[src/rtl/frame_buffer_scanout_pkg.sv]
// Shared constants and FSM encoding for the frame-buffer scanout block.
package frame_buffer_scanout_pkg;

  localparam int unsigned DataWidth    = 32;
  localparam int unsigned BytesPerWord = 4;

  typedef enum logic [1:0] {
    StIdle,
    StFetch,
    StDrain
  } state_e;

endpackage

[src/rtl/frame_buffer_scanout_if.sv]
// RAM load port and pixel stream of the scanout engine, bundled for the top-level port list.
interface frame_buffer_scanout_if;

  logic [frame_buffer_scanout_pkg::DataWidth-1:0] ram_address;
  logic                                           ram_load;
  logic                                           ram_grant;
  logic [frame_buffer_scanout_pkg::DataWidth-1:0] ram_rdata;
  logic [7:0]                                     pixel_data;
  logic                                           pixel_valid;
  logic                                           pixel_ready;
  logic                                           pixel_last;

  modport master (
    output ram_address, ram_load, pixel_data, pixel_valid, pixel_last,
    input  ram_grant, ram_rdata, pixel_ready
  );

  modport slave (
    input  ram_address, ram_load, pixel_data, pixel_valid, pixel_last,
    output ram_grant, ram_rdata, pixel_ready
  );

endinterface

[src/rtl/scanout_word_fifo.sv]
// Synchronous word FIFO with a combinational head read; Depth must be a power of two.
module scanout_word_fifo #(
  parameter int unsigned Width = 32,
  parameter int unsigned Depth = 4,
  localparam int unsigned PtrW = $clog2(Depth),
  localparam int unsigned CntW = $clog2(Depth + 1)
) (
  input  logic             clk,
  input  logic             rst_n,
  input  logic             i_push,
  input  logic             i_pop,
  input  logic [Width-1:0] i_din,
  output logic [Width-1:0] o_dout,
  output logic [CntW-1:0]  o_count,
  output logic             o_empty
);

  logic [Width-1:0] r_mem [Depth];
  logic [PtrW-1:0]  r_wptr;
  logic [PtrW-1:0]  r_rptr;
  logic [CntW-1:0]  r_count;
  logic             w_full;
  logic             w_do_push;
  logic             w_do_pop;

  assign w_full    = (r_count == CntW'(Depth));
  assign o_empty   = (r_count == '0);
  // Push+pop together is always allowed, even at the full/empty boundaries.
  assign w_do_push = i_push && (!w_full || i_pop);
  assign w_do_pop  = i_pop && (!o_empty || i_push);

  always_ff @(posedge clk) begin
    if (w_do_push) begin
      r_mem[r_wptr] <= i_din;
    end
  end

  always_ff @(posedge clk or negedge rst_n) begin
    if (!rst_n) begin
      r_wptr  <= '0;
      r_rptr  <= '0;
      r_count <= '0;
    end else begin
      if (w_do_push) begin
        r_wptr <= r_wptr + PtrW'(1);
      end
      if (w_do_pop) begin
        r_rptr <= r_rptr + PtrW'(1);
      end
      if (w_do_push && !w_do_pop) begin
        r_count <= r_count + CntW'(1);
      end else if (!w_do_push && w_do_pop) begin
        r_count <= r_count - CntW'(1);
      end
    end
  end

  assign o_dout  = r_mem[r_rptr];
  assign o_count = r_count;

endmodule

[src/rtl/frame_buffer_scanout.sv]
// Frame-buffer scanout: fetches the frame word by word over the RAM load port and streams it
// out as little-endian bytes on a valid/ready pixel interface.
module frame_buffer_scanout
  import frame_buffer_scanout_pkg::*;
#(
  parameter int unsigned FB_START   = 0,
  parameter int unsigned FB_SIZE    = 64,
  parameter int unsigned FIFO_DEPTH = 4
) (
  input  logic                  clk,
  input  logic                  rst_n,
  input  logic                  i_start,
  output logic                  o_busy,
  output logic                  o_done,
  frame_buffer_scanout_if.master bus
);

  localparam int unsigned CntW = $clog2(FIFO_DEPTH + 1);
  localparam logic [DataWidth-1:0] LastAddr = DataWidth'(FB_START + FB_SIZE - BytesPerWord);
  localparam logic [DataWidth-1:0] LastWord = DataWidth'(FB_SIZE / BytesPerWord - 1);

  state_e               r_state;
  state_e               w_state_d;
  logic [DataWidth-1:0] r_fetch_addr;
  logic [DataWidth-1:0] w_fetch_addr_d;
  logic [DataWidth-1:0] r_out_word;
  logic [DataWidth-1:0] w_out_word_d;
  logic [1:0]           r_byte_sel;
  logic [1:0]           w_byte_sel_d;
  logic                 r_inflight;
  logic                 r_done;
  logic                 w_done_d;

  logic [DataWidth-1:0] w_fifo_dout;
  logic [CntW-1:0]      w_fifo_count;
  logic                 w_fifo_empty;
  logic                 w_ram_load;
  logic                 w_accept;
  logic                 w_pix_valid;
  logic                 w_pix_fire;
  logic                 w_word_end;
  logic                 w_pop;
  logic                 w_last;
  logic [7:0]           w_pix_byte;

  // A word in flight already owns a FIFO slot, so the FIFO cannot overflow.
  assign w_ram_load  = (r_state == StFetch) &&
                       ((32'(w_fifo_count) + 32'(r_inflight)) < FIFO_DEPTH);
  assign w_accept    = w_ram_load && bus.ram_grant;
  assign w_pix_valid = !w_fifo_empty;
  assign w_pix_fire  = w_pix_valid && bus.pixel_ready;
  assign w_word_end  = (r_byte_sel == 2'(BytesPerWord - 1));
  assign w_pop       = w_pix_fire && w_word_end;
  assign w_last      = w_pix_valid && w_word_end && (r_out_word == LastWord);

  scanout_word_fifo #(
    .Width (DataWidth),
    .Depth (FIFO_DEPTH)
  ) u_fifo (
    .clk     (clk),
    .rst_n   (rst_n),
    .i_push  (r_inflight),
    .i_pop   (w_pop),
    .i_din   (bus.ram_rdata),
    .o_dout  (w_fifo_dout),
    .o_count (w_fifo_count),
    .o_empty (w_fifo_empty)
  );

  always_comb begin
    w_state_d      = r_state;
    w_fetch_addr_d = r_fetch_addr;
    w_out_word_d   = r_out_word;
    w_byte_sel_d   = r_byte_sel;
    w_done_d       = 1'b0;

    if (w_pix_fire) begin
      w_byte_sel_d = r_byte_sel + 2'd1;
      if (w_word_end) begin
        w_out_word_d = r_out_word + 32'd1;
      end
    end

    unique case (r_state)
      StIdle: begin
        // The cycle showing done still counts as busy for start purposes.
        if (i_start && !r_done) begin
          w_state_d      = StFetch;
          w_fetch_addr_d = DataWidth'(FB_START);
          w_out_word_d   = '0;
          w_byte_sel_d   = '0;
        end
      end
      StFetch: begin
        if (w_accept) begin
          w_fetch_addr_d = r_fetch_addr + DataWidth'(BytesPerWord);
          if (r_fetch_addr == LastAddr) begin
            w_state_d = StDrain;
          end
        end
      end
      StDrain: begin
        if (w_last && bus.pixel_ready) begin
          w_state_d = StIdle;
          w_done_d  = 1'b1;
        end
      end
      default: w_state_d = StIdle;
    endcase
  end

  always_ff @(posedge clk or negedge rst_n) begin
    if (!rst_n) begin
      r_state      <= StIdle;
      r_fetch_addr <= '0;
      r_out_word   <= '0;
      r_byte_sel   <= '0;
      r_inflight   <= 1'b0;
      r_done       <= 1'b0;
    end else begin
      r_state      <= w_state_d;
      r_fetch_addr <= w_fetch_addr_d;
      r_out_word   <= w_out_word_d;
      r_byte_sel   <= w_byte_sel_d;
      r_inflight   <= w_accept;
      r_done       <= w_done_d;
    end
  end

  always_comb begin
    w_pix_byte = 8'h00;
    if (w_pix_valid) begin
      unique case (r_byte_sel)
        2'd0: w_pix_byte = w_fifo_dout[7:0];
        2'd1: w_pix_byte = w_fifo_dout[15:8];
        2'd2: w_pix_byte = w_fifo_dout[23:16];
        2'd3: w_pix_byte = w_fifo_dout[31:24];
        default: w_pix_byte = 8'h00;
      endcase
    end
  end

  assign bus.ram_address = r_fetch_addr;
  assign bus.ram_load    = w_ram_load;
  assign bus.pixel_data  = w_pix_byte;
  assign bus.pixel_valid = w_pix_valid;
  assign bus.pixel_last  = w_last;
  assign o_busy          = (r_state != StIdle);
  assign o_done          = r_done;

endmodule

[src/flat_wrapper.sv]
// flat-port wrapper written by rule: the top's interface ports become plain ports
module frame_buffer_scanout_flat import frame_buffer_scanout_pkg::*;
#(
  parameter int unsigned FB_START   = 0,
  parameter int unsigned FB_SIZE    = 64,
  parameter int unsigned FIFO_DEPTH = 4
)
  (clk, rst_n, i_start, o_busy, o_done, bus_ram_address, bus_ram_load, bus_pixel_data, bus_pixel_valid, bus_pixel_last, bus_ram_grant, bus_ram_rdata, bus_pixel_ready);
  frame_buffer_scanout_if bus_i ();
  input  logic clk;
  input  logic rst_n;
  input  logic i_start;
  output logic o_busy;
  output logic o_done;
  output wire logic [$bits(bus_i.ram_address)-1:0] bus_ram_address;
  output wire logic [$bits(bus_i.ram_load)-1:0] bus_ram_load;
  output wire logic [$bits(bus_i.pixel_data)-1:0] bus_pixel_data;
  output wire logic [$bits(bus_i.pixel_valid)-1:0] bus_pixel_valid;
  output wire logic [$bits(bus_i.pixel_last)-1:0] bus_pixel_last;
  input wire logic [$bits(bus_i.ram_grant)-1:0] bus_ram_grant;
  input wire logic [$bits(bus_i.ram_rdata)-1:0] bus_ram_rdata;
  input wire logic [$bits(bus_i.pixel_ready)-1:0] bus_pixel_ready;
  assign bus_ram_address = bus_i.ram_address;
  assign bus_ram_load = bus_i.ram_load;
  assign bus_pixel_data = bus_i.pixel_data;
  assign bus_pixel_valid = bus_i.pixel_valid;
  assign bus_pixel_last = bus_i.pixel_last;
  assign bus_i.ram_grant = bus_ram_grant;
  assign bus_i.ram_rdata = bus_ram_rdata;
  assign bus_i.pixel_ready = bus_pixel_ready;
  frame_buffer_scanout #(.FB_START(FB_START), .FB_SIZE(FB_SIZE), .FIFO_DEPTH(FIFO_DEPTH)) u_core (.clk(clk), .rst_n(rst_n), .i_start(i_start), .o_busy(o_busy), .o_done(o_done), .bus(bus_i));
endmodule
[config.mk]
export PLATFORM = ihp-sg13g2
export DESIGN_NAME = frame_buffer_scanout_flat
export DESIGN_NICKNAME = d
export VERILOG_FILES = /design/src/rtl/frame_buffer_scanout_pkg.sv /design/src/rtl/frame_buffer_scanout_if.sv /design/src/rtl/scanout_word_fifo.sv /design/src/rtl/frame_buffer_scanout.sv /design/src/flat_wrapper.sv
export SDC_FILE = /design/constraint.sdc
export NUM_CORES = 1
export LEC_CHECK = 0
export ABC_AREA = 0
export BUFFER_PORTS_ARGS = -buffer_cell sg13g2_buf_2
export CORE_MARGIN = 22
export CORE_UTILIZATION = 57
export DETAILED_ROUTE_END_ITERATION = 6
export PLACE_DENSITY = 0.88
export SYNTH_ARGS = -nofsm -noshare
export SYNTH_HDL_FRONTEND = slang
export SYNTH_SLANG_ARGS = --single-unit
export TNS_END_PERCENT = 1
[constraint.sdc]
create_clock -name clk -period 2.5 [get_ports clk]
set_input_delay 0.125 -clock clk [delete_from_list [all_inputs] [get_ports clk]]
set_output_delay 0.125 -clock clk [all_outputs]
set_load 0.005 [all_outputs]
[ihp-sg13g2_excerpts/config.mk]
# Excerpt of ihp-sg13g2/config.mk
# The design's config.mk overrides what is set with ?=.
export DONT_USE_CELLS += \
sg13g2_lgcp_1 \
sg13g2_sighold \
sg13g2_slgcp_1 \
sg13g2_dfrbp_2
export MIN_ROUTING_LAYER    ?= Metal2
export MAX_ROUTING_LAYER    ?= Metal5
[ihp-sg13g2_excerpts/tech.lef]
# Excerpt of ihp-sg13g2/lef/sg13g2_tech.lef
LAYER Metal1
  TYPE ROUTING ;
  DIRECTION HORIZONTAL ;
  PITCH 0.42 ;
  WIDTH 0.16 ;
END Metal1
LAYER Metal2
  TYPE ROUTING ;
  DIRECTION VERTICAL ;
  PITCH 0.48 ;
  WIDTH 0.20 ;
END Metal2
LAYER Metal3
  TYPE ROUTING ;
  DIRECTION HORIZONTAL ;
  PITCH 0.42 ;
  WIDTH 0.20 ;
END Metal3
LAYER Metal4
  TYPE ROUTING ;
  DIRECTION VERTICAL ;
  PITCH 0.48 ;
  WIDTH 0.20 ;
END Metal4
LAYER Metal5
  TYPE ROUTING ;
  DIRECTION HORIZONTAL ;
  PITCH 0.42 ;
  WIDTH 0.20 ;
END Metal5
# Excerpt of ihp-sg13g2/lef/sg13g2_stdcell.lef
SITE CoreSite
  CLASS CORE ;
  SIZE 0.48 BY 3.78 ;
END CoreSite
[ihp-sg13g2_excerpts/setRC.tcl]
# Excerpt of ihp-sg13g2/setRC.tcl
# Resistance in kohm and capacitance in pF, per um of wire. Final timing uses extracted values instead.
set_layer_rc -layer Metal2 -resistance 2.53519E-03 -capacitance 1.69121E-04
set_layer_rc -layer Metal3 -resistance 1.54329E-03 -capacitance 1.82832E-04
set_layer_rc -layer Metal4 -resistance 6.31424E-04 -capacitance 1.66454E-04
set_layer_rc -layer Metal5 -resistance 6.84051E-04 -capacitance 8.57431E-05
set_wire_rc -signal -resistance 2.07259E-03 -capacitance 1.73072E-04
set_wire_rc -clock -resistance 2.48603E-03 -capacitance 1.44812E-04
[ihp-sg13g2_excerpts/cells.lib]
/* An excerpt, not the whole library; the values are those that the flow read. It holds, for a
   selection of cell families, the type with the most instances after synthesis of the first run.
   Some cells of the worst setup path after synthesis of the first run are included. Some of that
   path's arcs have their delay table, in full. Where several tables fit an arc's edges, the slowest
   sets its delay; tables that set no delay on this path are left out. The other tables are samples,
   cut to their first index points. Everything else is left out. */
/* ihp-sg13g2/lib/sg13g2_stdcell_typ_1p20V_25C.lib */
library (sg13g2_stdcell_typ_1p20V_25C) {
  delay_model : table_lookup;
  capacitive_load_unit (1,pf);
  leakage_power_unit : "1pW";
  time_unit : "1ns";
  voltage_unit : "1V";
  input_threshold_pct_fall : 50;
  input_threshold_pct_rise : 50;
  nom_temperature : 25;
  nom_voltage : 1.2;
  output_threshold_pct_fall : 50;
  output_threshold_pct_rise : 50;
  slew_lower_threshold_pct_fall : 20;
  slew_lower_threshold_pct_rise : 20;
  slew_upper_threshold_pct_fall : 80;
  slew_upper_threshold_pct_rise : 80;
  operating_conditions (sg13g2_stdcell_typ_1p20V_25C) {
    process : 1;
    temperature : 25;
    voltage : 1.2;
  }
  lu_table_template (TIMING_DELAY_7x7ds1) {
    variable_1 : input_net_transition;
    variable_2 : total_output_net_capacitance;
  }
  power_lut_template (passive_POWER_7x1ds1) {
    variable_1 : input_transition_time;
  }
  cell (sg13g2_a21o_1) {
    area : 12.7008;
    pin (X) {
      direction : "output";
      function : "((A1*A2)+B1)";
      max_capacitance : 0.3;
      timing () {
        related_pin : "A2";
        timing_sense : positive_unate;
        timing_type : combinational;
        when : "!B1";
        cell_fall (TIMING_DELAY_7x7ds1) {
          index_1 ("0.0186, 0.0966, 0.174, 0.3294, 0.6408, 1.263, 2.5074");
          index_2 ("0.001, 0.0234, 0.039, 0.0648, 0.108, 0.18, 0.3");
          values ( \
            "0.100553, 0.165033, 0.201213, 0.259171, 0.355489, 0.515701, 0.782203", \
            "0.131804, 0.196942, 0.23306, 0.291116, 0.387456, 0.548023, 0.814058", \
            "0.153553, 0.220067, 0.256482, 0.31468, 0.411171, 0.57123, 0.837844", \
            "0.18601, 0.25557, 0.292401, 0.350942, 0.447564, 0.607951, 0.87445", \
            "0.229472, 0.306266, 0.343796, 0.40263, 0.499519, 0.660145, 0.926723", \
            "0.282862, 0.371853, 0.412092, 0.472445, 0.56862, 0.728643, 0.996356", \
            "0.351107, 0.459021, 0.503041, 0.567354, 0.664991, 0.826321, 1.09324" \
          );
        }
      }
    }
    pin (A1) {
      direction : "input";
      capacitance : 0.00271758;
    }
    pin (A2) {
      direction : "input";
      capacitance : 0.00280734;
    }
    pin (B1) {
      direction : "input";
      capacitance : 0.00263163;
    }
  }
  cell (sg13g2_buf_2) {
    area : 9.072;
    cell_leakage_power : 181.545;
    pin (X) {
      direction : "output";
      function : "A";
      max_capacitance : 0.6;
    }
    pin (A) {
      direction : "input";
      capacitance : 0.00261926;
    }
  }
  cell (sg13g2_dfrbpq_1) {
    area : 48.9888;
    cell_leakage_power : 510.516;
    pin (Q) {
      direction : "output";
      function : "IQ";
      max_capacitance : 0.3;
    }
    pin (CLK) {
      direction : "input";
      capacitance : 0.00276968;
      internal_power () {
        rise_power (passive_POWER_7x1ds1) {
          index_1 ("0.0186, 0.0966");
          values ( \
            "0.0110468, 0.0106605" \
          );
        }
      }
    }
    pin (D) {
      direction : "input";
      capacitance : 0.00141962;
    }
    pin (RESET_B) {
      direction : "input";
      capacitance : 0.00508666;
    }
    ff (IQ,IQN) {
      clear : "RESET_B'";
      clocked_on : "CLK";
      next_state : "D";
    }
  }
  cell (sg13g2_mux2_1) {
    area : 18.144;
    cell_leakage_power : 246.339;
    pin (X) {
      direction : "output";
      function : "(!S*A0)+(S*A1)";
      max_capacitance : 0.3;
    }
    pin (A0) {
      direction : "input";
      capacitance : 0.00278055;
    }
    pin (A1) {
      direction : "input";
      capacitance : 0.00288461;
    }
    pin (S) {
      direction : "input";
      capacitance : 0.00505031;
    }
  }
  cell (sg13g2_nand3_1) {
    area : 9.072;
    cell_leakage_power : 87.1848;
    pin (Y) {
      direction : "output";
      function : "!(A*B*C)";
      max_capacitance : 0.3;
    }
    pin (A) {
      direction : "input";
      capacitance : 0.00287977;
    }
    pin (B) {
      direction : "input";
      capacitance : 0.00300949;
    }
    pin (C) {
      direction : "input";
      capacitance : 0.00297917;
    }
  }
  cell (sg13g2_nor2_1) {
    area : 7.2576;
    cell_leakage_power : 82.9235;
    pin (Y) {
      direction : "output";
      function : "!(A+B)";
      max_capacitance : 0.3;
    }
    pin (A) {
      direction : "input";
      capacitance : 0.00304068;
    }
    pin (B) {
      direction : "input";
      capacitance : 0.00291906;
    }
  }
  cell (sg13g2_nor4_2) {
    area : 21.7728;
    pin (Y) {
      direction : "output";
      function : "!(A+B+C+D)";
      max_capacitance : 0.6;
      timing () {
        related_pin : "B";
        timing_sense : negative_unate;
        timing_type : combinational;
        cell_rise (TIMING_DELAY_7x7ds1) {
          index_1 ("0.0186, 0.0966, 0.174, 0.3294, 0.6408, 1.263, 2.5074");
          index_2 ("0.001, 0.0468, 0.078, 0.1296, 0.216, 0.36, 0.6");
          values ( \
            "0.106402, 0.381209, 0.565723, 0.870422, 1.38039, 2.23012, 3.64633", \
            "0.131772, 0.407908, 0.592791, 0.898184, 1.40872, 2.25888, 3.6756", \
            "0.148284, 0.429142, 0.614416, 0.91995, 1.43094, 2.28123, 3.69725", \
            "0.171035, 0.469407, 0.655678, 0.961455, 1.47611, 2.32276, 3.73989", \
            "0.198486, 0.541047, 0.735455, 1.04524, 1.55715, 2.40812, 3.82583", \
            "0.229612, 0.652975, 0.869757, 1.19948, 1.724, 2.5772, 3.99471", \
            "0.283305, 0.82364, 1.08197, 1.45514, 2.02385, 2.90841, 4.33699" \
          );
        }
      }
    }
    pin (A) {
      direction : "input";
      capacitance : 0.00575888;
    }
    pin (B) {
      direction : "input";
      capacitance : 0.00571716;
    }
    pin (C) {
      direction : "input";
      capacitance : 0.00567206;
    }
    pin (D) {
      direction : "input";
      capacitance : 0.00553397;
    }
  }
}
== After elaboration in Yosys (flattened, before gate mapping) ==
Memories as Yosys holds them, arrays and structs flattened.
Index checks and enable logic that the tools add are counted.
Operators by class
  add/subtract/negate cells: 8
  order comparisons: 1
  eq/ne operators: 12
  muxes and demuxes: 23
  reductions and logical operators: 27
Operator list (count)
  32-bit 2-to-1 mux: 6
  32-bit case mux with 2 select lines: 1
  32-bit by 1-bit adder with 32-bit output, second input constant: 1
  32-bit by 3-bit adder with 32-bit output, second input constant: 1
  32-bit by 4-bit == test with 1-bit output, second input constant: 1
  32-bit by 6-bit == test with 1-bit output, second input constant: 1
  32-bit by 3-bit less-than comparator with 1-bit output, second input constant: 1
  8-bit case mux with 4 select lines: 1
  2-bit 2-to-1 mux: 7
  1-bit logical AND: 12
  8-bit 2-to-1 mux: 1
  2-bit by 1-bit adder with 2-bit output, second input constant: 3
  2-bit == test, second input constant: 3
  3-bit 2-to-1 mux: 2
  2-bit by 1-bit inequality test with 1-bit output, second input constant: 3
  2-bit case mux with 3 select lines: 1
  2-bit nonzero test: 3
  1-bit logical NOT: 5
  3-bit by 1-bit adder with 4-bit output: 1
  2-bit by 1-bit == test with 1-bit output, second input constant: 2
  2-bit logical NOT: 2
  1-bit 2-to-1 mux: 4
  4-bit AND reduction: 1
  3-bit by 1-bit adder with 3-bit output, second input constant: 1
  6 further kinds: 7
Word-level totals
  register bits: 77
  RAM bits: 128
  bits of input ports: 37
  output and inout port bits: 45
  logic and storage cells: 81
  memories: 1
Memory list
  u_core.u_fifo.r_mem: depth 4, width 32, rd ports 1, clocked after memory_dff 0, wr ports 1, line scanout_word_fifo.sv:18  | logic [Width-1:0] r_mem [Depth];

== Depth between registers and ports, before layout ==
Gate-level depths: netlist of the first run.
  depth in word-level cells: 10
  mapped depth: 10
  depth with buffers taken out: 6

== Cells and area by module ==
From an unflattened synthesis of the first run, not the netlist that was laid out.
Unflattened totals
  cells, all modules: 784
  area, all modules: 18468.8 um2
Modules (own cells, without submodules)
  scanout_word_fifo: times used 1, cells each 365, area each 11338.2 um2, seq. area each 6613.5 um2
  frame_buffer_scanout: times used 1, cells each 419, area each 7130.6 um2, seq. area each 3331.2 um2

== Worst setup path after synthesis of the first run ==
No wires, ideal clock.
  kind: register to register
  start: reg u_core.r_fetch_addr[6] (netlist: u_core.bus.ram_address[6])
  end: reg u_core.r_fetch_addr[27] (netlist: u_core.bus.ram_address[27])
  setup time: 0.119 ns
  data arrival time: 1.167 ns
  required time: 2.381 ns
  slack: 1.214 ns
  stages on the path, launching flop included: 7
  buffers on the path: 1
  period minus slack after synthesis: 1.286 ns
  cell sequence: dfrbpq_1 nand4_1 nor4_2 buf_8 nand4_1 a21o_1 a21o_1
On the way
  cells in the longest elaborated chain, start to end: 3
RTL lines
  start, declared: line frame_buffer_scanout.sv:24  | logic [DataWidth-1:0] r_fetch_addr;
  start signal, assigned: line frame_buffer_scanout.sv:122  | r_fetch_addr <= w_fetch_addr_d;
  32-bit by 3-bit adder with 32-bit output: line frame_buffer_scanout.sv:96  | w_fetch_addr_d = r_fetch_addr + DataWidth'(BytesPerWord);
  32-bit 2-to-1 mux: line frame_buffer_scanout.sv:95  | if (w_accept) begin
  32-bit case mux with 2 select lines: line frame_buffer_scanout.sv:84  | unique case (r_state)
No other way between the ends. The select of a mux whose other input is x is not followed.
A chain may end at the register's enable or synchronous reset.

== Worst setup path after layout of the first run ==
  start: reg u_core.r_byte_sel[0]
  end: mem u_core.u_fifo.r_mem[3][26]
On the way
  cells in the longest elaborated chain, start to end: 6
RTL lines
  start, declared: line frame_buffer_scanout.sv:28  | logic [1:0] r_byte_sel;
  start signal, assigned: line frame_buffer_scanout.sv:124  | r_byte_sel <= w_byte_sel_d;
  2-bit == test: line frame_buffer_scanout.sv:52  | assign w_word_end = (r_byte_sel == 2'(BytesPerWord - 1));
  1-bit logical AND: line frame_buffer_scanout.sv:53  | assign w_pop = w_pix_fire && w_word_end;
  1-bit logical OR: line scanout_word_fifo.sv:29  | assign w_do_push = i_push && (!w_full || i_pop);
  1-bit logical AND: line scanout_word_fifo.sv:29
  1-bit 2-to-1 mux: line scanout_word_fifo.sv:33  | if (w_do_push) begin
  1-bit 2-to-1 mux (not written as such): line scanout_word_fifo.sv:34  | r_mem[r_wptr] <= i_din;
  end, declared: line scanout_word_fifo.sv:18
No other way between the ends.

== Use of the excerpt's cells after synthesis of the first run ==
Instances and area
  dfrbpq_1: count 203, total area 9944.7 um2
  mux2_1: count 135, total area 2449.4 um2
  nor2_1: count 50, total area 362.9 um2
  nand3_1: count 39, total area 353.8 um2
  buf_2: count 27, total area 244.9 um2
  nor4_2: count 4, total area 87.1 um2
  a21o_1: count 3, total area 38.1 um2
  types not in the excerpt (30): count 342, total area 4500.8 um2
  all cells: count 803, total area 17981.8 um2

== Cell delays on the worst setup path before layout of the first run ==
No wires, ideal clock.
Launch
  kind: register to register
  launch clock arrival: 0.0000 ns
Arc by arc
  dfrbpq_1: timing arc CLK -> Q, transitions rise -> rise, slew at the input 0.0000 ns, load capacitance 0.0225 pF, arc delay 0.2099 ns
  nand4_1: timing arc B -> Y, transitions rise -> fall, slew at the input 0.0997 ns, load capacitance 0.0141 pF, arc delay 0.2058 ns
  nor4_2: timing arc B -> Y, transitions fall -> rise, slew at the input 0.1924 ns, load capacitance 0.0087 pF, arc delay 0.1986 ns
  buf_8: timing arc A -> X, transitions rise -> rise, slew at the input 0.1463 ns, load capacitance 0.0309 pF, arc delay 0.1216 ns
  nand4_1: timing arc D -> Y, transitions rise -> fall, slew at the input 0.0345 ns, load capacitance 0.0110 pF, arc delay 0.1683 ns
  a21o_1: timing arc A2 -> X, transitions fall -> fall, slew at the input 0.1666 ns, load capacitance 0.0028 pF, arc delay 0.1567 ns
  a21o_1: timing arc A2 -> X, transitions fall -> fall, slew at the input 0.0288 ns, load capacitance 0.0014 pF, arc delay 0.1059 ns
At the end point
  data arrival time: 1.1666 ns
  required time: 2.3811 ns
  slack: 1.2144 ns

==> metrics.csv, run 1 <==
metric,value,unit
status,"finished, final reports clean",
firstDrtPassIters,4,
rows,46,
multiInputGateArea,0.007192,mm²
synth_area_leaders,"dfrbpq_1, mux2_1, mux4_1, nor2_1, nand3_1",
p_sw,2.641,mW
crit_end,u_core.u_fifo.r_mem[3][26]$_DFFE_PP_,
drc,0,
drive_gt1_share,12.32,%
grt_start_max_net_pins,9,
first_global_vias,6808,
syn_inst,803,
finalWirelength,30900,µm
core_area,0.03080,mm²
seq_area,0.009945,mm²
relSlewSlack,76.00,%
r2r_slack,0.64,ns
powerDensity,588.9,mW/mm²
htreeDepth,2,
ir_drop,5.861,mV
hold_start,bus_ram_rdata[0],
post_synth_mux_area_share,20.40,%
dieArea,0.04912,mm²
ff2ff_path_depth,5,
dp_hpwl,22860,µm
cts_made_buffers,31,
p_total,12.22,mW
hold_viol,0,
hp-class,in2reg,
wl_per_cell,29.97,µm
tap_cells,0,
cts_hold_buf,0,
synth_area_per_cell,22.39,µm²
worst-path-max-fanout,8,
routabilityCongestion,0.5149,
max_freq,0.5373,GHz
drt-vias-per-instance,6.411,
cts_setup_buffers,0,
die_x,221.6,µm
synth_compound_area_share,3.447,%
fin_crit,1.861,ns
clock_latency,0.30,ns
comb_power_share,22.8,%
die_height,221.6,µm
io_pins,82,
finalSetupViolCount,0,
cp.required,2.68,ns
grt_antenna_before_repair,0,
diodes,0,
netlist-cell-type-count,37,
ys_seq_elements,203,
path_class,reg2reg,
yosysSeqAreaShare,55.30,%
io_buffers,79,
drv_fanout,0,
r2r-start,u_core.r_byte_sel[0]$_DFF_PN0_,
p_leak,791.7,nW
synth-xor-area-share,3.632,%
rsz0062_at_grt,no,
reg2reg_to,u_core.u_fifo.r_mem[3][26]$_DFFE_PP_,
synth_top_cell_by_area,dfrbpq_1,
n_fill_cell,1281,
holdPathStages,2,
clk_pin_slew,0.03,ns
fin_skew,0.005782,ns
critPathLaunchType,flop,
cts_tree,done,
yosysWarnings,1,
drv_cap,0,
grt_overflow_total,0,
cp-end-kind,flop,
grt_pass1_wl,47780,µm
ant_nets,0,
worst_pin_slew,0.6018,ns
maxSlewViolCount,0,
clockRootBuffer,buf_8,
syn2layout_area_growth,15.41,%
synth_comb_area_leader,multiplexers,
nNetsFinal,1067,
clkPwrFrac,22.6,%
grt.total_usage,8.303,%
drt_iter0_drc,348,
seq_power_share,54.6,%
finalSetupTns,0,ns
vias,6610,
worstPathArrival,2.04,ns
syn_area,0.01798,mm²
critPathLaunch,u_core.r_byte_sel[0]$_DFF_PN0_,
sw_frac_of_total,21.61,%
clk_path_buf_depth,3,
cts_sinks,203,
yosys.area_share.simple,12.51,%
internal_power,9.579,mW
cts_resized,0,
synth_top_area_share,55.30,%
start_util,58.39,%
period_share,74.45,%
## per-stage QoR
stage	hold slack [ns]	std cells	setup WS (ns)	utilization, %	area [µm²]
4_1_cts	0.01757	1031	0.6318	67.39	20750
2_1_floorplan	0.2220	931	1.214	-	18910
5_1_grt	0.01076	1031	0.4814	67.39	20750
3_3_place_gp	0.3039	997	0.7722	62.73	19320
3_5_place_dp	0.3096	997	0.6549	62.73	19320
6_report	0.03616	1031	0.6388	67.39	20750
## flip-flops by register name (all words and copies together) (netlist names)
| name | count |
|---|---|
| u_core.r_state | 2 |
| u_core.bus.ram_address | 30 |
| u_core.o_done | 1 |
| u_core.u_fifo.r_wptr | 2 |
| u_core.r_inflight | 1 |
| u_core.u_fifo.o_count | 3 |
| u_core.r_byte_sel | 2 |
| u_core.u_fifo.r_rptr | 2 |
| u_core.r_out_word | 32 |
| u_core.u_fifo.r_mem | 128 |
## worst min path at each step
stage                                                  end  slack [ns]
floorplan           u_core.bus.ram_address[10]$_DFFE_PN0P_        0.22
global route           u_core.u_fifo.r_mem[3][0]$_DFFE_PP_        0.01
global placement           u_core.r_out_word[25]$_DFF_PN0_        0.30
CTS                    u_core.u_fifo.r_mem[3][0]$_DFFE_PP_        0.02
finish                 u_core.u_fifo.r_mem[0][0]$_DFFE_PP_        0.04
detailed placement    u_core.u_fifo.r_mem[0][26]$_DFFE_PP_        0.31
## logic make-up (layout without fill, tap and decap cells)
kind of cell	Yosys count	in the layout
AO/OA/AOI/OAI	63	63
other	2	130
buffers and inverters	88	188
multiplexers	167	167
XOR/XNOR	45	45
AND/OR/NAND/NOR	235	235
flip-flops	203	203
## critical path, cell delays in order, from the launching register on
cell and delay (ns):
dfrbpq_1 0.26, nand3_1 0.29, nand3_1 0.21, nand4_1 0.55, buf_2 0.27, mux2_1 0.16
## power by group through the flow
stage / clock network [mW] / logic, mW / registers, mW
6_report: 2.77 / 2.79 / 6.67
3_5_place_dp: 0 / 2.75 / 6.70
3_3_place_gp: 0 / 2.69 / 6.65
5_1_grt: 2.89 / 2.99 / 6.77
2_1_floorplan: 0 / 2.26 / 6.42
4_1_cts: 2.78 / 2.81 / 6.67
## cell usage after synthesis (all sizes together)
library cell,n
nor2b,4
or3,12
xnor2,22
nand2,29
dfrbpq,203
xor2,23
and4,9
tiehi,1
mux4,32
buf,68
inv,20
nand3,39
nor2,51
a21oi,18
or2,5
nand2b,5
a22oi,18
or4,1
and3,6
nand4,24
mux2,135
nor3,14
nor4,23
o21ai,23
a21o,3
tielo,1
a221oi,1
and2,13
## metal layers
metal	wire (µm)	global-route usage (%)
Metal2	16800	21.61
Metal3	13080	12.49
Metal4	1022	0.1729
Metal5	0	0
## area by class of cell
class,instances,area share [%]
Inverter,20,0.5508
Multi-Input combinational cell,510,34.66
Clock buffer,34,6.907
Timing Repair Buffer,134,5.421
Tie cell,130,4.546
Sequential cell,203,47.92
## placed cells by master, fill, tap and decap left out, drive strengths merged, types with 24 or more instances in the layout
cell	Yosys	final
tiehi	1	128
nor2	51	51
nand3	39	39
dfrbpq	203	203
buf	68	168
nand2	29	29
mux2	135	135
nand4	24	24
mux4	32	32
(Power assumes the default switching activity.)
==> inputs of run 2 (changes only) <==
==> constraint.sdc (replaced) <==
create_clock -name clk -period 1.95 [get_ports clk]
set_input_delay 0.0975 -clock clk [delete_from_list [all_inputs] [get_ports clk]]
set_output_delay 0.0975 -clock clk [all_outputs]
set_load 0.005 [all_outputs]
==> run 2 against run 1 <==
Routed wire length rose by 2.1%. Hold slack got worse by 0.017 ns. Non-clock buffer count rose by 22. Power rose by 29%. Largest power group unchanged.
==> metrics.csv, run 2 (synthesis gave the netlist of run 1 again) <==
metric,value,unit
status,"finished, final reports clean",
drt_iter0_drc,338,
path_class,reg2out,
diodes,0,
hp-class,in2reg,
drv_fanout,0,
ir_drop,5.992,mV
dieArea,0.04912,mm²
largest_reg_flops,128,
p_leak,771.4,nW
relSlewSlack,79.88,%
dp_hpwl,23020,µm
worst_pin_slew,0.5045,ns
nNetsFinal,1089,
n_fill_cell,1294,
max_freq,0.5830,GHz
powerDensity,746.0,mW/mm²
cts_hold_buf,7,
core_area,0.03080,mm²
grt_overflow_total,0,
cts_setup_buffers,0,
dp_cells,1003,
vias,6733,
maxSlewViolCount,0,
routabilityCongestion,0.5159,
tap_cells,0,
rsz0062_at_grt,no,
ant_nets,0,
worstPathArrival,1.62,ns
wl_per_cell,29.96,µm
io_pins,82,
largest-register,u_core.u_fifo.r_mem,
fin_crit,1.715,ns
die_x,221.6,µm
period_share,87.97,%
clk_path_buf_depth,3,
cp.required,1.85,ns
finalSetupViolCount,0,
clock_latency,0.30,ns
finalSetupTns,0,ns
clockRootBuffer,buf_8,
grt_pass1_wl,48850,µm
ff2ff_path_depth,5,
worst-path-max-fanout,8,
fin_cells,1053,
start_util,58.39,%
cp-end-kind,primary output,
rows,46,
grt_antenna_before_repair,0,
grt.total_usage,8.520,%
critPathLaunch,u_core.u_fifo.r_rptr[0]$_DFFE_PN0P_,
final_common_cell,dfrbpq_1,
drc,0,
io_buffers,79,
first_global_vias,7005,
htreeDepth,2,
cts_resized,0,
critPathLaunchType,flop,
cts_made_buffers,31,
finalWirelength,31550,µm
die_height,221.6,µm
cts_sinks,203,
drive_gt1_share,11.97,%
holdPathStages,2,
mostFrequentLayoutCells,"dfrbpq_1, mux2_1, tiehi, buf_2, buf_1",
firstDrtPassIters,4,
clk_pin_slew,0.03,ns
grt_start_max_net_pins,9,
drt-vias-per-instance,6.394,
syn2layout_area_growth,17.09,%
r2r-start,u_core.bus.ram_address[6]$_DFFE_PN0P_,
hold_viol,0,
fin_skew,0.007256,ns
cts_tree,done,
drv_cap,0,
hold_start,bus_ram_rdata[28],
[run 2: cell count changes in the layout (fill, tap and decap cells not counted), sizes merged]
| cell | change |
|---|---|
| dlygate4sd3 | +16 |
| buf | +6 |
[run 2: cell type report]
type                            instances  area, µm²  share of cell area [%]
Inverter                               20      114.3                  0.5429
Timing Repair Buffer                  156       1428                   6.782
Multi-Input combinational cell        510       7192                   34.16
Sequential cell                       203       9945                   47.23
Tie cell                              130      943.5                   4.481
Clock buffer                           34       1433                   6.807
[run 2: per-stage QoR]
step	setup WS, ns	utilization (%)	area [µm²]	power [mW]	hold WS [ns]
detailed placement	0.3567	62.87	19360	12.12	0.3043
global placement	0.3931	62.87	19360	11.97	0.2995
floorplan	0.6644	-	18910	11.12	0.1945
CTS	0.2010	67.89	20910	15.74	0.00006853
global route	0.1251	68.37	21060	16.28	0.001646
finish	0.2346	68.37	21060	15.71	0.01944
[run 2: routing by layer]
layer	up-vias	GRT usage, %	wire length, µm
Metal1	3457	-	-
Metal5	-	0	0
Metal2	3174	22.60	17850
Metal3	102	12.50	13020
Metal4	0	0.1547	679
[run 2: report_power, final]
part	internal, mW	switching [mW]
sequential	7.81	0.737
combinational	2.16	1.47
clock	2.33	1.20
total	12.3	3.40
[run 2: worst paths after layout]
| check | endpoint | slack, ns |
|---|---|---|
| max reg2reg | u_core.bus.ram_address[31]$_DFFE_PN0P_ | 0.30 |
| min in group asynchronous | u_core.r_out_word[26]$_DFF_PN0_ | 0.15 |
| max in group asynchronous | u_core.bus.ram_address[24]$_DFFE_PN0P_ | 1.36 |
| min | u_core.u_fifo.r_mem[2][28]$_DFFE_PP_ | 0.02 |
| min reg2reg | u_core.r_out_word[25]$_DFF_PN0_ | 0.31 |
| max | bus_pixel_data[0] | 0.23 |
[run 2: critical path, cell delays in order (launching register included)]
cell	delay, ns
dfrbpq_1	0.30
buf_1	0.35
mux4_1	0.32
a22oi_1	0.14
a21oi_1	0.11
buf_2	0.10
==> inputs of run 3 (changes only) <==
--- a/config.mk
+++ b/config.mk
@@ -7,10 +7,10 @@
 export LEC_CHECK = 0
 export ABC_AREA = 0
 export BUFFER_PORTS_ARGS = -buffer_cell sg13g2_buf_2
-export CORE_MARGIN = 22
+export CORE_MARGIN = 20
 export CORE_UTILIZATION = 57
 export DETAILED_ROUTE_END_ITERATION = 6
-export PLACE_DENSITY = 0.88
+export PLACE_DENSITY = 0.9
 export SYNTH_ARGS = -nofsm -noshare
 export SYNTH_HDL_FRONTEND = slang
 export SYNTH_SLANG_ARGS = --single-unit
==> run 3 against run 2 <==
Sequential cell count did not move. Cell area fell by 0.51%. Via count rose by 1.4%. Highest routed layer unchanged. Combinational power is essentially flat. Critical path depth is 1 higher. Routed wire length is 1.9% higher. Cell count is 0.95% lower. Non-clock buffer count fell by 10. Fmax is 1.1% lower. Setup slack got worse by 0.018 ns.
==> metrics.csv, run 3 (synthesis gave the netlist of run 1 again) <==
metric,value,unit
status,"finished, final reports clean",
hp-class,in2reg,
p_leak,783.9,nW
maxSlewViolCount,0,
start_util,58.39,%
setup_slack,0.2164,ns
fin_skew,0.009129,ns
htreeDepth,2,
relSlewSlack,79.08,%
die_x,217.6,µm
worst_pin_slew,0.5245,ns
tap_cells,0,
dp_hpwl,22510,µm
p_total,15.77,mW
place_ws,0.4180,ns
grt.total_usage,8.862,%
grt_antenna_before_repair,0,
powerDensity,752.8,mW/mm²
fin_crit,1.734,ns
drt-vias-per-instance,6.546,
cts_made_buffers,31,
drt_iter0_drc,357,
worst-path-max-fanout,8,
routabilityCongestion,0.5242,
cts_resized,0,
cts_sinks,203,
ir_drop,8.456,mV
sw_frac_of_total,21.95,%
largest-register,u_core.u_fifo.r_mem,
grt_pass1_wl,49810,µm
cp.required,1.85,ns
r2r_slack,0.34,ns
drive_gt1_share,12.56,%
clkPwrFrac,22.5,%
cts_setup_buffers,0,
drv_fanout,0,
diodes,0,
cp-end-kind,primary output,
final_common_cell,dfrbpq_1,
rsz0062_at_grt,no,
vias,6827,
max_freq,0.5768,GHz
die_height,217.6,µm
ant_nets,0,
path_class,reg2out,
worstPathArrival,1.64,ns
r2r-start,u_core.r_byte_sel[0]$_DFF_PN0_,
clk_path_buf_depth,3,
min_to,u_core.u_fifo.r_mem[2][23]$_DFFE_PP_,
io_buffers,79,
io_pins,82,
seq_power_share,54.3,%
drc,0,
period_share,88.90,%
grt_overflow_total,0,
p_sw,3.461,mW
firstDrtPassIters,4,
reg2reg_to,u_core.u_fifo.r_mem[2][4]$_DFFE_PP_,
wl_per_cell,30.81,µm
hold_start,bus_ram_rdata[23],
internal_power,12.31,mW
finalWirelength,32140,µm
ff2ff_path_depth,6,
rows,46,
core_area,0.03080,mm²
syn2layout_area_growth,16.50,%
first_global_vias,7049,
nNetsFinal,1079,
final_core_util,68.02,%
largest_reg_flops,128,
mostFrequentLayoutCells,"dfrbpq_1, mux2_1, tiehi, buf_2, nor2_1",
cts_tree,done,
cts_hold_buf,5,
holdPathStages,2,
hold_viol,0,
finalSetupViolCount,0,
clockRootBuffer,buf_8,
finalSetupTns,0,ns
comb_power_share,23.2,%
critPathLaunchType,flop,
drv_cap,0,
grt_start_max_net_pins,9,
clock_latency,0.30,ns
holdWs,0.01747,ns
dieArea,0.04736,mm²
clk_pin_slew,0.03,ns
run 3: changes by cell type in the layout (fill, tap and decap cells not counted), sizes merged:
| cell | previous run | this run |
|---|---|---|
| dlygate4sd3 | 16 | 9 |
| buf | 174 | 171 |
run 3: worst max path at each step:
stage                                                startpoint                                endpoint  slack [ns]  depth (start not counted)
after detailed placement  u_core.bus.ram_address[7]$_DFFE_PN0P_  u_core.bus.ram_address[31]$_DFFE_PN0P_        0.42                          5
final                       u_core.u_fifo.r_rptr[0]$_DFFE_PN0P_                       bus_pixel_data[6]        0.22                          6
after global placement    u_core.bus.ram_address[6]$_DFFE_PN0P_  u_core.bus.ram_address[31]$_DFFE_PN0P_        0.49                          5
after global routing        u_core.u_fifo.r_rptr[0]$_DFFE_PN0P_                       bus_pixel_data[6]        0.13                          6
after floorplan           u_core.bus.ram_address[6]$_DFFE_PN0P_  u_core.bus.ram_address[27]$_DFFE_PN0P_        0.66                          6
after CTS                   u_core.u_fifo.r_rptr[0]$_DFFE_PN0P_                       bus_pixel_data[6]        0.20                          6
run 3: power by group through the flow:
stage	Clock (mW)	Sequential [mW]	Combinational (mW)
2_1_floorplan	0	8.23	2.89
3_3_place_gp	0	8.50	3.47
3_5_place_dp	0	8.57	3.56
4_1_cts	3.57	8.56	3.66
5_1_grt	3.70	8.69	3.93
6_report	3.55	8.56	3.66
run 3: final cells by class:
| cell class | count | area, µm² |
|---|---|---|
| sequential | 203 | 9945 |
| fill | 1278 | 9849 |
| inverter | 20 | 114.3 |
| timing repair buffer | 146 | 1321 |
| clock buffer | 34 | 1433 |
| multi-input combinational | 510 | 7192 |
| tie | 130 | 943.5 |
run 3: worst max-delay path: stages, from the launching register on:
cell	delay (ns)
dfrbpq_1	0.34
buf_8	0.18
buf_2	0.16
mux4_1	0.25
a22oi_1	0.15
a21oi_1	0.15
buf_2	0.11
run 3: per-layer routing:
layer / routed length [µm] / GRT usage [%]
Metal2: 17440 / 22.97
Metal3: 13610 / 13.30
Metal4: 1087 / 0.2961
Metal5: 0 / 0
run 3: stage by stage:
stage / instance area (µm²) / std cells
after floorplan: 18910 / 931
after global placement: 19370 / 1000
after detailed placement: 19370 / 1000
after CTS: 20880 / 1039
after global routing: 20950 / 1043
final: 20950 / 1043
